$ cat src/rtl/sparse_xor_accum_pp_pkg.sv
// rtl/sparse_xor_accum_pp_pkg.sv - shared types and constants for sparse_xor_accum_pp
// Purpose : read-side state encoding and the width of the frame counter.
// Ports   : none (package).
package sparse_mult_pkg;

  localparam int FRAME_CNT_W = 16;

  typedef enum logic [1:0] {
    ST_EMPTY = 2'd0,
    ST_PING  = 2'd1,
    ST_PONG  = 2'd2
  } rd_state_t;

endpackage

$ cat src/rtl/sparse_xor_accum_pp_word_buffer.sv
// rtl/sparse_xor_accum_pp_word_buffer.sv - two-entry ping-pong result store
// Purpose : holds up to two finished frame results. Writes alternate ping,
//           pong, ping...; reads drain them in the same order.
// Ports   : i_clock, i_reset_n     clock, async active-low reset
//           i_wr_en, i_wr_data     store a result into the entry at the write pointer
//           i_rd_en                release the entry at the read pointer
//           o_ping_data/o_pong_data entry contents
//           o_full[1:0]            per-entry occupancy (bit 0 ping, bit 1 pong)
//           o_wr_ptr               entry the next write lands in (0 ping, 1 pong)
module pp_word_buffer #(
  parameter int WIDTH = 96
) (
  input  logic             i_clock,
  input  logic             i_reset_n,
  input  logic             i_wr_en,
  input  logic [WIDTH-1:0] i_wr_data,
  input  logic             i_rd_en,
  output logic [WIDTH-1:0] o_ping_data,
  output logic [WIDTH-1:0] o_pong_data,
  output logic [1:0]       o_full,
  output logic             o_wr_ptr
);

  logic [WIDTH-1:0] r_ping;
  logic [WIDTH-1:0] r_pong;
  logic [1:0]       r_full;
  logic             r_wr_ptr;
  logic             r_rd_ptr;
  logic [1:0]       w_full_next;

  // A read and a write in the same cycle always target different entries,
  // so clearing first and then setting is order-independent.
  always_comb begin
    w_full_next = r_full;
    if (i_rd_en) w_full_next[r_rd_ptr] = 1'b0;
    if (i_wr_en) w_full_next[r_wr_ptr] = 1'b1;
  end

  always_ff @(posedge i_clock or negedge i_reset_n) begin
    if (!i_reset_n) begin
      r_ping   <= '0;
      r_pong   <= '0;
      r_full   <= 2'b00;
      r_wr_ptr <= 1'b0;
      r_rd_ptr <= 1'b0;
    end else begin
      if (i_wr_en) begin
        if (r_wr_ptr) r_pong <= i_wr_data;
        else          r_ping <= i_wr_data;
        r_wr_ptr <= ~r_wr_ptr;
      end
      if (i_rd_en) r_rd_ptr <= ~r_rd_ptr;
      r_full <= w_full_next;
    end
  end

  assign o_ping_data = r_ping;
  assign o_pong_data = r_pong;
  assign o_full      = r_full;
  assign o_wr_ptr    = r_wr_ptr;

endmodule

$ cat src/rtl/sparse_xor_accum_pp.sv
// rtl/sparse_xor_accum_pp.sv - per-frame masked XOR reduction with ping-pong output
// Purpose : XORs the MASK-selected words of each FRAME_LEN-word frame (or passes
//           the last word when PASS_LAST=1) and queues the result in a two-entry
//           ping-pong buffer drained over a valid/ready handshake.
// Ports   : i_clock, i_reset_n               clock, async active-low reset
//           i_input_data/valid, o_input_ready input word handshake
//           o_output_data/valid, i_output_ready result handshake
//           o_frame_count                     results delivered since reset (wraps)
module sparse_xor_accum_pp
  import sparse_mult_pkg::*;
#(
  parameter int                   WIDTH     = 96,
  parameter int                   FRAME_LEN = 11,
  parameter logic [FRAME_LEN-1:0] MASK      = '1,
  parameter int                   PASS_LAST = 0
) (
  input  logic                   i_clock,
  input  logic                   i_reset_n,
  input  logic [WIDTH-1:0]       i_input_data,
  input  logic                   i_input_valid,
  output logic                   o_input_ready,
  output logic [WIDTH-1:0]       o_output_data,
  output logic                   o_output_valid,
  input  logic                   i_output_ready,
  output logic [FRAME_CNT_W-1:0] o_frame_count
);

  localparam int             IDX_W    = $clog2(FRAME_LEN);
  localparam logic [IDX_W-1:0] LAST_IDX = IDX_W'(FRAME_LEN - 1);

  logic [IDX_W-1:0]       r_index;
  logic [WIDTH-1:0]       r_acc;
  logic                   r_run;
  rd_state_t              r_state;
  logic [FRAME_CNT_W-1:0] r_frame_count;

  logic             w_last;
  logic             w_in_fire;
  logic             w_out_fire;
  logic             w_wr_en;
  logic [WIDTH-1:0] w_masked;
  logic [WIDTH-1:0] w_final;
  logic [WIDTH-1:0] w_ping_data;
  logic [WIDTH-1:0] w_pong_data;
  logic [1:0]       w_full;
  logic             w_wr_ptr;

  assign w_last     = (r_index == LAST_IDX);
  // Only the frame-closing word needs a free buffer; r_run keeps ready low
  // through reset and the first edge after release. All terms are registers.
  assign o_input_ready = r_run & ~(w_last & (&w_full));
  assign w_in_fire  = i_input_valid & o_input_ready;
  assign w_out_fire = o_output_valid & i_output_ready;
  assign w_wr_en    = w_in_fire & w_last;
  assign w_masked   = MASK[r_index] ? i_input_data : '0;
  assign w_final    = (PASS_LAST != 0) ? i_input_data : (r_acc ^ w_masked);

  always_ff @(posedge i_clock or negedge i_reset_n) begin
    if (!i_reset_n) begin
      r_index <= '0;
      r_acc   <= '0;
      r_run   <= 1'b0;
    end else begin
      r_run <= 1'b1;
      if (w_in_fire) begin
        r_index <= w_last ? '0 : r_index + IDX_W'(1);
        if (PASS_LAST != 0) r_acc <= w_last ? i_input_data : '0;
        else                r_acc <= ((r_index == '0) ? '0 : r_acc) ^ w_masked;
      end
    end
  end

  pp_word_buffer #(
    .WIDTH (WIDTH)
  ) u_buf (
    .i_clock     (i_clock),
    .i_reset_n   (i_reset_n),
    .i_wr_en     (w_wr_en),
    .i_wr_data   (w_final),
    .i_rd_en     (w_out_fire),
    .o_ping_data (w_ping_data),
    .o_pong_data (w_pong_data),
    .o_full      (w_full),
    .o_wr_ptr    (w_wr_ptr)
  );

  // The state names the entry being presented. It follows the write strobe
  // directly (not the registered full flag) so valid appears one cycle after
  // the closing word; a write during a read means the other entry is now due.
  always_ff @(posedge i_clock or negedge i_reset_n) begin
    if (!i_reset_n) begin
      r_state <= ST_EMPTY;
    end else begin
      case (r_state)
        ST_EMPTY: if (w_wr_en) r_state <= w_wr_ptr ? ST_PONG : ST_PING;
        ST_PING:  if (w_out_fire) r_state <= (w_full[1] | w_wr_en) ? ST_PONG : ST_EMPTY;
        ST_PONG:  if (w_out_fire) r_state <= (w_full[0] | w_wr_en) ? ST_PING : ST_EMPTY;
        default:  r_state <= ST_EMPTY;
      endcase
    end
  end

  always_ff @(posedge i_clock or negedge i_reset_n) begin
    if (!i_reset_n) r_frame_count <= '0;
    else if (w_out_fire) r_frame_count <= r_frame_count + FRAME_CNT_W'(1);
  end

  assign o_output_valid = (r_state != ST_EMPTY);
  assign o_frame_count  = r_frame_count;

  always_comb begin
    o_output_data = '0;
    case (r_state)
      ST_PING: o_output_data = w_ping_data;
      ST_PONG: o_output_data = w_pong_data;
      default: o_output_data = '0;
    endcase
  end

endmodule

$ cat config.mk
export PLATFORM = ihp-sg13g2
export DESIGN_NAME = sparse_xor_accum_pp
export DESIGN_NICKNAME = d
export VERILOG_FILES = /design/src/rtl/sparse_xor_accum_pp_pkg.sv /design/src/rtl/sparse_xor_accum_pp_word_buffer.sv /design/src/rtl/sparse_xor_accum_pp.sv
export SDC_FILE = /design/constraint.sdc
export NUM_CORES = 1
export LEC_CHECK = 0
export BUFFER_PORTS_ARGS = -buffer_cell sg13g2_buf_2
export CAP_MARGIN = 20
export CORE_UTILIZATION = 62
export DETAILED_ROUTE_END_ITERATION = 10
export GPL_TIMING_DRIVEN = 0
export PLACE_DENSITY = 0.88
export SLEW_MARGIN = 20
export SYNTH_ARGS = -nofsm -noshare
export SYNTH_HDL_FRONTEND = slang
export SYNTH_SLANG_ARGS = --single-unit
$ cat constraint.sdc
create_clock -name i_clock -period 2.65 [get_ports i_clock]
set_input_delay 0.1325 -clock i_clock [delete_from_list [all_inputs] [get_ports i_clock]]
set_output_delay 0.1325 -clock i_clock [all_outputs]
set_load 0.03 [all_outputs]
# Yosys cells after proc, flatten, opt, wreduce, memory -nomap -nowiden
# Memory sizes are Yosys's and may differ from the RTL's.
# Cells that the tools add are included.
[totals] ff_bits=315 latchBits=0 ramBits=0 romBits=16 in_bits=100 output_inout_bits=114 word_cells=66 n_memories=1
[memory_table] name="(no name shown)" words=16 width=1 rd=1 rd_clocked_by_memory_dff=0 write_ports=0 line="sparse_xor_accum_pp.sv:55" text="assign w_masked = MASK[r_index] ? i_input_data : '0;"
[classes] addsub=2 n_mul=0 n_div=0 magnitude_cmp=5 eq_ne=6 shifts=0 muxes=18 n_bitwise=15 n_reduce_logical=9
[op_table] cell="2-to-1 mux 96 bit" n=2
[op_table] cell="one-hot mux 96 bit (2 select lines)" n=1
[op_table] cell="XOR 96 bit" n=2
[op_table] cell="adder 16 x 1 -> 16 bit (second input constant)" n=1
[op_table] cell="2-to-1 mux 2 bit" n=7
[op_table] cell="one-hot mux 2 bit (3 select lines)" n=1
[op_table] cell="AND reduction 2 bit" n=3
[op_table] cell="bitwise AND 1 bit" n=5
[op_table] cell="less-than comparator 4 x 5 -> 1 bit (second input constant)" n=1
[op_table] cell="adder 4 x 1 -> 4 bit (second input constant)" n=1
[op_table] cell="== test 4 bit (second input constant)" n=1
[op_table] cell="logical NOT 4 bit" n=1
[op_table] cell="less-than comparator 1 x 2 -> 1 bit (second input constant)" n=2
[op_table] cell="2-to-1 mux 1 bit" n=4
[op_table] cell="2-to-1 mux 4 bit" n=1
[op_table] cell="inequality test 2 x 1 -> 1 bit (second input constant)" n=2
[op_table] cell="NOT 1 bit" n=3
[op_table] cell="AND reduction 3 bit" n=1
[op_table] cell="bitwise AND 2 bit" n=1
[op_table] cell="demux 1 bit (select 1 bit)" n=2
[op_table] cell="== test 2 x 1 -> 1 bit (second input constant)" n=1
[op_table] cell="== test 2 bit (second input constant)" n=1
[op_table] cell=">= comparator 1 bit (second input constant)" n=2
[op_table] cell="logical AND 1 bit" n=2
[op_table] cell="other kinds (6)" n=7

# Depth between registers and ports, before layout
# Gate-level depths: netlist of the first run.
[depth] word_depth=10 depth_mapped=9 ltp_nobuf=4

# Modules after synthesis
# Synthesis of the first run repeated with hierarchy kept, for this count alone.
[unflattened] cells_unflattened=1372 hier_area_um2=28505.9
[by_module_without_submodules] module="sparse_xor_accum_pp" n_inst=1 cells_each=953 area_each_um2=14767.3
[by_module_without_submodules] module="pp_word_buffer" n_inst=1 cells_each=419 area_each_um2=13738.6

# Worst setup path before layout of the first run
# OpenSTA, ideal clock, no wires.
[synth_path] path_type="register to register" start="reg r_index[0]" end="reg u_buf.r_ping[55] (netlist: u_buf.o_ping_data[55])" setup_time_ns=0.122 arrival_ns=1.257 t_required_ns=2.528 path_slack_ns=1.271 stages_incl_launch_ff=10 path_buffers=5 synth_period_minus_slack_ns=1.379 path_cell_list="dfrbpq_1 buf_8 or2_1 buf_4 nor4_2 nor2b_2 buf_8 buf_16 buf_16 mux2_1"
[synth_between] elab_chain_len=7
[synth_lines] element="start, declared" line="sparse_xor_accum_pp.sv:31" text="logic [IDX_W-1:0] r_index;"
[synth_lines] element="start signal, assigned" line="sparse_xor_accum_pp.sv:66" text="r_index <= w_last ? '0 : r_index + IDX_W'(1);"
[synth_lines] element="parallel branches: the longest is 7 deep, another holds memory (16 x 1 bit)"
[synth_lines] element="end signal, assigned" line="sparse_xor_accum_pp_word_buffer.sv:49" text="else r_ping <= i_wr_data;"
[synth_lines] element="end, declared" line="sparse_xor_accum_pp_word_buffer.sv:24" text="logic [WIDTH-1:0] r_ping;"
# Parallel ways; which one is timed is not known. The select of a mux whose other input is x is not followed.
# A chain may end at the register's enable or synchronous reset.

# Worst setup path after layout of the first run
[layout_path] start="reg r_index[0]" end="reg u_buf.r_ping[78] (netlist: u_buf.o_ping_data[78])"
# Same word-level chain as after synthesis.

==> flow_summary.json, run 1 <==
{
  "critical_path_class": "flop to flop",
  "p_switching_uw": 4040,
  "wirelength_mm": 58.7,
  "yosys_warnings": 1,
  "num_antenna_cells": 0,
  "final_area_um2": 33400,
  "cts_sinks": 315,
  "clk_path_buf_depth": 3,
  "timing.reg2reg.setup_slack_ns": 0.47,
  "skew_ns": 0.00754,
  "antenna_found_initial": 0,
  "ir_worst_vdd_uv": 19200,
  "grt-ovfl-total": 0,
  "dp_hpwl_mm": 42.8,
  "fill_cells": 1561,
  "fp.dieW_um": 246,
  "dpl.cell_count": 1705,
  "io_pins": 214,
  "arrival_ns": 2.36,
  "p_leak_uw": 0.946,
  "clkPwrFrac_pct": 22.7,
  "drv_fanout": 0,
  "hp-start": "i_input_data[81]",
  "grt_pass1_vias": 12400,
  "synth_top_area_share_pct": 56.0,
  "synth_area_leaders": "dfrbpq_1 (56%), mux2_1 (13%), xor2_1 (5.3%), a221oi_1 (5.0%), inv_1 (4.0%)",
  "port_buffers": 212,
  "hold_depth": 3,
  "grt_first_pass_wirelength_mm": 90.3,
  "hold_viol": 0,
  "avgSynthCellArea_um2": 20.3,
  "drc": 0,
  "intPower_uw": 12900,
  "synthesis.nets": 1462,
  "tap_cells": 0,
  "grt_max_degree": 9,
  "final-seq-area_um2": 15400,
  "final_nets": 1912,
  "initial_utilization_pct": 63.1,
  "fin_crit_sh_pct": 82.2,
  "hold_path_class": "input pin to flop",
  "worstSetupStartpointType": "flop",
  "cts_root_buffer": "buf_8",
  "cp-end-kind": "flop",
  "multiInputGateArea_um2": 9980,
  "postSynthCellCount": 1362,
  "dominantRegCellSynth": "dfrbpq_1",
  "outcome": "finished clean",
  "wl_per_cell_um": 32.4,
  "syn_area_um2": 27600,
  "required_ns": 2.83,
  "core_area_um2": 43700,
  "clkSlewWorstSetupHoldPaths_ns": 0.03,
  "gp_congestion": 0.538,
  "cts_resized": 0,
  "pwr-share-seq_pct": 56.0,
  "vias_per_cell": 6.69,
  "max-cap-violations": 0,
  "ant_nets": 0,
  "num_vias": 12100,
  "rr_worst_depth": 11,
  "finalSetupViolations": 0,
  "die_y_um": 246,
  "cts_buffers": 49,
  "min_to": "r_acc[81]",
  "netlist.top_cell.by_area": "dfrbpq_1",
  "pwr-share-comb_pct": 21.3,
  "cts_tree": "built",
  "syn2layout_area_growth_pct": 21.2,
  "die_area_um2": 60500,
  "synth-seq-cells": 315,
  "crit_fanout": 8,
  "stdcell_count": 1811,
  "first_pass_iters": 5,
  "tightest_slew_ns": 0.364,
  "clock_latency_ns": 0.31,
  "max_freq_ghz": 0.459,
  "place_area_um2": 30500,
  "slew_headroom_pct": 85.5,
  "synth.distinct_cells": 32,
  "power.density_nw_per_um2": 508,
  "p_sw_share_pct": 23.8,
  "rsz0062_at_grt": "false",
  "r2r-end": "u_buf.o_ping_data[78]",
  "reg2reg_from": "r_index[0]",
  "track_usage_pct": 12.6,
  "htree_levels": 3,
  "slew_violations": 0,
  "yosysSeqAreaShare_pct": 56.0,
  "rows": 55,
  "first_iter_violations": 921,
  "fin_crit_ns": 2.18,
  "drive_gt1_share_pct": 16.6,
  "postCtsSetupBuffers": 0
}
==> cell families after synthesis <==
kind of cell	after synthesis	share of synthesized area [%]
buffers and inverters	287	7.84
muxes	193	12.7
DFF	315	56.0
other	1	0.0263
and+or+nand+nor	150	5.01
xor gates and xnor gates	115	6.05
AOI/OAI and AO/OA	301	12.4
==> critical path: stages (launching register included) <==
cell and delay (ns):
dfrbpq_1 0.18, buf_8 0.08, or2_1 0.10, buf_4 0.08
nor4_2 0.29, nor2b_2 0.20, buf_8 0.11, buf_16 0.08
buf_1 0.30, buf_16 0.16, buf_1 0.23, mux2_1 0.22
==> per-stage QoR <==
step	total power, uW	utilization (%)	hold slack, ns	TNS (ns)	setup WS, ns
2_1_floorplan	11700	-	0.230	0	1.27
6_report	17000	76.5	0.0166	0	0.472
5_1_grt	17600	76.5	0.00000150	0	0.298
3_5_place_dp	13000	69.7	0.272	0	0.406
4_1_cts	16900	76.4	0.000169	0	0.432
3_3_place_gp	12800	67.5	0.269	-412.92	-1.43
==> state kept, by name (all words and copies together), names as in the netlist <==
register,flops
r_run,1
o_frame_count,16
u_buf.o_pong_data,96
u_buf.o_wr_ptr,1
u_buf.o_full,2
r_acc,96
u_buf.r_rd_ptr,1
r_state,2
r_index,4
u_buf.o_ping_data,96
==> power by group through the flow <==
stage	logic, uW	registers (uW)	clock network (uW)
6_report	3620	9510	3850
5_1_grt	3900	9640	4010
4_1_cts	3600	9500	3840
3_5_place_dp	3510	9520	0
3_3_place_gp	3270	9510	0
2_1_floorplan	2340	9330	0
==> cells in the final DEF, fill, tap and decap left out, types with 6 or more instances in the layout <==
cell	Yosys	layout
buf_16	5	46
buf_1	51	182
buf_8	10	19
buf_2	10	222
and2_1	97	97
xor2_1	100	100
nand2_1	12	12
dlygate4sd3_1	0	56
xnor2_1	15	15
a21oi_1	101	101
o21ai_1	8	8
mux2_1	193	193
nand3_1	6	6
inv_1	201	201
a22oi_1	96	96
a221oi_1	95	95
buf_4	10	10
dfrbpq_1	315	315
==> worst max path at each step <==
| stage | start | endpoint | slack, ns | depth (start not counted) |
|---|---|---|---|---|
| floorplan | r_index[0] | u_buf.o_ping_data[55] | 1.27 | 9 |
| global placement | i_reset_n | u_buf.o_ping_data[18] | -1.43 | 1 |
| detailed placement | i_input_valid | u_buf.o_ping_data[94] | 0.41 | 12 |
| CTS | r_index[0] | u_buf.o_ping_data[89] | 0.43 | 11 |
| global route | r_run | u_buf.o_ping_data[89] | 0.30 | 11 |
| finish | r_index[0] | u_buf.o_ping_data[78] | 0.47 | 11 |
==> final cells by class <==
cell class	count	share of cell area [%]
plain buffers	86	3.20
clock buffers	50	6.20
inverters	201	3.27
multi-input cells	759	29.8
flip-flops and latches	315	46.1
tie cells	1	0.0217
repair buffers	399	11.3
==> what timing repair did <==
item | CTS | global route
hold endpoints to repair | 54 | 2
endpoints found under the setup margin | 0 | 0
hold buffers | 54 | 2
==> cells in the mapped netlist (all sizes together) (5+ instances only) <==
library cell	n
a21oi	101
a221oi	95
a22oi	96
and2	97
buf	86
dfrbpq	315
inv	201
mux2	193
nand2	12
nand2b	5
nand3	6
nor2	5
nor2b	6
nor3	6
nor4	5
o21ai	8
xnor2	15
xor2	100
==> layer usage <==
metal   track usage (%)  wire length, um  vias up
Metal5                0               15        -
Metal4            0.251             2260        2
Metal3             18.8            25100      436
Metal2             32.8            31400     5771
Metal1                -                -     5899
No activity file was read; power rests on OpenSTA's default activity.
==> run 2, diff against run 1 <==
Settings changed: ABC_AREA set to 1, CORE_UTILIZATION 62 to 52, PLACE_DENSITY 0.88 to 0.78.
Clock period 2.65 ns to 1.98 ns, I/O delays scaled along.
==> flow_summary.json, run 2 <==
{
  "htree_levels": 3,
  "whs_ns": 0.0330,
  "num_antenna_cells": 0,
  "vias_per_cell": 6.27,
  "drive_gt1_share_pct": 16.7,
  "dominantRegCellSynth": "dfrbpq_1",
  "fill_cells": 2599,
  "dpl.cell_count": 1932,
  "power.density_nw_per_um2": 704,
  "fp.dieW_um": 264,
  "min_to": "r_acc[77]",
  "cts_tree": "built",
  "cp-end-kind": "flop",
  "synthesis.nets": 1668,
  "fin_total_pwr_uw": 22900,
  "synth_top_area_share_pct": 56.7,
  "syn_area_um2": 27200,
  "wl_metal2_mm": 32.4,
  "grt-ovfl-total": 0,
  "wirelength_mm": 61.2,
  "num_vias": 12400,
  "timing.reg2reg.setup_slack_ns": 0.14,
  "hp-start": "i_input_data[77]",
  "maxUsedRoutingLayer": "Metal5",
  "place_ws_ns": -0.335,
  "hold_path_class": "input pin to flop",
  "crit_chain": "inv_1 -> nor4_2 -> inv_1 -> nor2_1 -> nor2b_2 -> nand2_1 -> buf_4 -> nor2_2 -> nand2_1 -> buf_4 -> buf_4 -> buf_4 -> buf_4 -> buf_4 -> mux2_1",
  "slew_violations": 0,
  "skew_ns": 0.00646,
  "max_freq_ghz": 0.544,
  "track_usage_pct": 11.3,
  "fin_crit_sh_pct": 92.8,
  "final-seq-area_um2": 15400,
  "cts_buffers": 49,
  "cts_sinks": 315,
  "hold_depth": 3,
  "drc": 0,
  "reg2reg_from": "r_index[1]",
  "r2r-end": "u_buf.o_pong_data[86]",
  "yosysSeqAreaShare_pct": 56.7,
  "drv_fanout": 0,
  "gp_congestion": 0.519,
  "synth_area_leaders": "dfrbpq_1 (57%), o21ai_1 (10%), mux2_1 (6.4%), nand2_1 (5.4%), xor2_1 (5.3%)",
  "worstSetupStartpointType": "flop",
  "arrival_ns": 2.02,
  "p_leak_uw": 1.44,
  "synthTopCellsByCount": "dfrbpq_1 (315), o21ai_1 (300), nand2_1 (204)",
  "slowest_delay_ns": 0.18,
  "metal3_length_mm": 26.5,
  "wl_metal4_mm": 2.14,
  "crit_fanout": 8,
  "final_nets": 2085,
  "multiInputGateArea_um2": 10300,
  "critical_path.top_delay_family": "buffers and inverters",
  "grt_max_degree": 9,
  "rows": 60,
  "die_area_um2": 69600,
  "cp_num_buf_inv": 8,
  "syn2layout_area_growth_pct": 19.3,
  "io_pins": 214,
  "postSynthCellCount": 1568,
  "clock_latency_ns": 0.31,
  "synth.most_common_cell": "dfrbpq_1",
  "cpMostUsedCell": "buf_4",
  "first_pass_iters": 5,
  "core_area_um2": 51800,
  "slowest_stage": "dfrbpq_1",
  "layout_commonest_cell": "dfrbpq_1",
  "clkSlewWorstSetupHoldPaths_ns": 0.03,
  "required_ns": 2.16,
  "critical_path_class": "flop to flop",
  "netlist.top_cell.by_area": "dfrbpq_1",
  "outcome": "finished clean",
  "avgSynthCellArea_um2": 17.4,
  "slew_headroom_pct": 85.5,
  "clk_path_buf_depth": 3,
  "ant_nets": 0,
  "fin_crit_ns": 1.84,
  "hold_viol": 0,
  "layout_setup_ws_ns": 0.143,
  "grt_pass1_vias": 12800,
  "synth-seq-cells": 315,
  "mostFrequentLayoutCells": "dfrbpq_1 (315), o21ai_1 (300), buf_2 (255)",
  "grt_first_pass_wirelength_mm": 92.8,
  "tightest_slew_ns": 0.363,
  "dp_hpwl_mm": 47.0,
  "yosys_warnings": 1,
  "finalSetupViolations": 0,
  "synth.distinct_cells": 26,
  "wl_per_cell_um": 30.8,
  "antenna_found_initial": 0,
  "rr_worst_depth": 15,
  "rsz0062_at_grt": "false",
  "port_buffers": 213,
  "initial_utilization_pct": 52.5,
  "cts_root_buffer": "buf_8",
  "max-cap-violations": 0,
  "ir_worst_vdd_uv": 15000,
  "stdcell_count": 1984,
  "die_y_um": 264,
  "first_iter_violations": 714,
  "tap_cells": 0
}
run 2: worst max-delay path by stage:
stage | startpoint | endpoint | slack, ns | cells past startpoint
after global routing | r_index[1] | u_buf.o_pong_data[86] | 0.004 | 15
after CTS | r_index[1] | u_buf.o_pong_data[80] | 0.002 | 15
after floorplan | o_frame_count[0] | o_frame_count[15] | 0.48 | 9
final | r_index[1] | u_buf.o_pong_data[86] | 0.14 | 15
after detailed placement | r_index[1] | u_buf.o_pong_data[92] | -0.33 | 15
after global placement | i_reset_n | r_acc[83] | -2.13 | 1
run 2: repair_timing:
item / 4_1_cts / 5_1_grt
resized for setup: 19 / 24
endpoints found under the hold margin: 2 / 0
setup buffers: 0 / 1
setup endpoints to repair: 151 / 191
hold buffers: 1 / 0
run 2: worst min-delay path: stages:
cell     delay [ns]
buf_2          0.06
o21ai_1        0.09
o21ai_1        0.05
run 2: layout make-up:
type / count / share of cell area, %
Inverter: 118 / 1.98
Clock buffer: 50 / 6.38
Sequential cell: 315 / 47.5
Multi-Input combinational cell: 1034 / 31.8
Tie cell: 1 / 0.0223
Timing Repair Buffer: 366 / 9.74
Buffer: 100 / 2.55
run 2: where the power goes:
group / internal (uW) / switching (uW)
logic: 2160 / 3270
registers: 11500 / 729
clock network: 3330 / 1830
run 2: through the flow:
| stage | setup TNS (ns) | util [%] | cell area [um2] |
|---|---|---|---|
| after floorplan | 0 | - | 27200 |
| after global placement | -644.15 | 56.3 | 29200 |
| after detailed placement | -15.60 | 58.4 | 30200 |
| after CTS | 0 | 62.5 | 32400 |
| after global routing | 0 | 62.7 | 32500 |
| final | 0 | 62.7 | 32500 |
run 2: kinds of logic after synthesis:
group                     after synthesis  share of synthesized area [%]
other                                   1                         0.0267
AOI/OAI and AO/OA                     402                           13.4
buffers and inverters                 218                           5.35
DFF                                   315                           56.7
and+or+nand+nor                       427                           12.3
xor gates and xnor gates              109                           5.81
muxes                                  96                           6.40
run 2: layer usage:
| layer | vias to the layer above | track usage (%) |
|---|---|---|
| Metal1 | 6199 | - |
| Metal5 | - | 0 |
| Metal4 | 9 | 0.0372 |
| Metal3 | 315 | 17.5 |
| Metal2 | 5909 | 28.7 |
==> run 3, diff against run 2 <==
Settings changed: CORE_UTILIZATION 52 to 25, PLACE_DENSITY 0.78 to unset.
==> flow_summary.json, run 3 (synthesis results as in run 2) <==
{
  "arrival_ns": 1.93,
  "grt_max_degree": 9,
  "die_area_um2": 133000,
  "slew_headroom_pct": 88.6,
  "p_leak_uw": 4.84,
  "gp_congestion": 0.510,
  "io_pins": 214,
  "grt_first_pass_wirelength_mm": 105,
  "ir_worst_vdd_uv": 7900,
  "final-seq-area_um2": 15400,
  "htree_levels": 3,
  "fill_cells": 7037,
  "clkSlewWorstSetupHoldPaths_ns": 0.02,
  "skew_ns": 0.00641,
  "clock_latency_ns": 0.28,
  "die_y_um": 365,
  "port_buffers": 213,
  "layout_setup_ws_ns": 0.207,
  "required_ns": 2.14,
  "final_nets": 2083,
  "core_area_um2": 107000,
  "finalSetupTns_ns": 0,
  "place_ws_ns": -0.536,
  "slowest_stage": "dlygate4sd3_1",
  "hold_depth": 3,
  "rr_worst_depth": 12,
  "metal3_length_mm": 32.6,
  "multiInputGateArea_um2": 10300,
  "num_antenna_cells": 0,
  "drv_fanout": 0,
  "fin_crit_ns": 1.77,
  "cp-end-kind": "flop",
  "slowest_delay_ns": 0.37,
  "tightest_slew_ns": 0.286,
  "first_iter_violations": 540,
  "maxUsedRoutingLayer": "Metal5",
  "clk_path_buf_depth": 3,
  "critical_path.top_delay_family": "simple AND/OR/NAND/NOR gates",
  "rows": 86,
  "vias_per_cell": 6.22,
  "cts_sinks": 315,
  "cts_tree": "built",
  "power.density_nw_per_um2": 715,
  "cts_buffers": 49,
  "grt_pass1_vias": 13200,
  "crit_chain": "dlygate4sd3_1 -> buf_2 -> inv_2 -> nor2_2 -> nand4_1 -> nor3_2 -> nand3_1 -> buf_4 -> nor3_2 -> nand3_1 -> xnor2_1",
  "fin_crit_sh_pct": 89.5,
  "fp.dieW_um": 365,
  "antenna_found_initial": 1,
  "syn2layout_area_growth_pct": 20.4,
  "hold_path_class": "input pin to flop",
  "critical_path_class": "input pin to flop",
  "grt-ovfl-total": 0,
  "wl_per_cell_um": 36.1,
  "ant_nets": 0,
  "dp_hpwl_mm": 56.4,
  "outcome": "finished clean",
  "tap_cells": 0,
  "wl_metal4_mm": 1.43,
  "crit_fanout": 6,
  "crit_cells": 11,
  "drc": 0,
  "max_freq_ghz": 0.564,
  "wirelength_mm": 71.5,
  "timing.reg2reg.setup_slack_ns": 0.23,
  "first_pass_iters": 4,
  "mostFrequentLayoutCells": "dfrbpq_1 (315), o21ai_1 (300), buf_2 (256)",
  "finalSetupViolations": 0,
  "track_usage_pct": 6.94,
  "num_vias": 12300,
  "initial_utilization_pct": 25.4,
  "wl_metal2_mm": 37.5,
  "cts_root_buffer": "buf_16",
  "cp_num_buf_inv": 4,
  "max-cap-violations": 0,
  "worstSetupStartpointType": "input pin",
  "slew_violations": 0,
  "drive_gt1_share_pct": 17.2,
  "hold_viol": 0,
  "layout_commonest_cell": "dfrbpq_1"
}
[run 3: area by class of cell]
cell class / instances / share of cell area, %
multi-input combinational: 1034 / 31.5
clock buffer: 50 / 6.92
buffer: 98 / 2.61
timing repair buffer: 366 / 9.90
tie: 1 / 0.0221
inverter: 118 / 1.96
sequential: 315 / 47.1
[run 3: worst min-delay path, stage by stage]
cell	delay, ns
buf_2	0.07
o21ai_1	0.09
o21ai_1	0.05
[run 3: metrics by stage]
| stage | utilization, % | hold WS [ns] | power, uW | cells | area [um2] |
|---|---|---|---|---|---|
| after detailed placement | 28.2 | 0.279 | 17800 | 1930 | 30200 |
| after CTS | 30.5 | 0.00967 | 23500 | 1982 | 32600 |
| after global placement | 27.2 | 0.271 | 17500 | 1781 | 29200 |
| after floorplan | - | 0.180 | 15700 | 1568 | 27200 |
| final | 30.6 | 0.0611 | 23400 | 1982 | 32800 |
| after global routing | 30.6 | 0.0119 | 24500 | 1982 | 32800 |
[run 3: power by group]
group / total (uW) / switching [uW] / internal [uW]
logic: 5540 / 3370 / 2180
clock network: 5660 / 1980 / 3670
registers: 12200 / 702 / 11500
total: 23400 / 6050 / 17400
[run 3: what timing repair did]
action,CTS,global route
cloned,0,0
setup buffers,2,1
gates resized for setup,37,30
hold buffers,1,0
endpoints found under the setup margin,245,180
hold endpoints to repair,2,0
pin swaps,1,2
[run 3: final timing paths]
check | endpoint | from
worst min register to register | o_frame_count[15] | o_frame_count[15]
worst min-delay path | r_acc[1] | i_input_data[1]
worst max register to register | r_acc[71] | r_index[1]
worst max-delay path | o_frame_count[15] | i_output_ready
min in group asynchronous | r_state[0] | i_reset_n
max in group asynchronous | r_acc[41] | i_reset_n
[run 3: layer usage]
metal | GRT usage (%) | vias to the layer above
Metal1 | - | 6207
Metal3 | 11.4 | 213
Metal4 | 0.0885 | 4
Metal5 | 0 | -
Metal2 | 16.7 | 5907
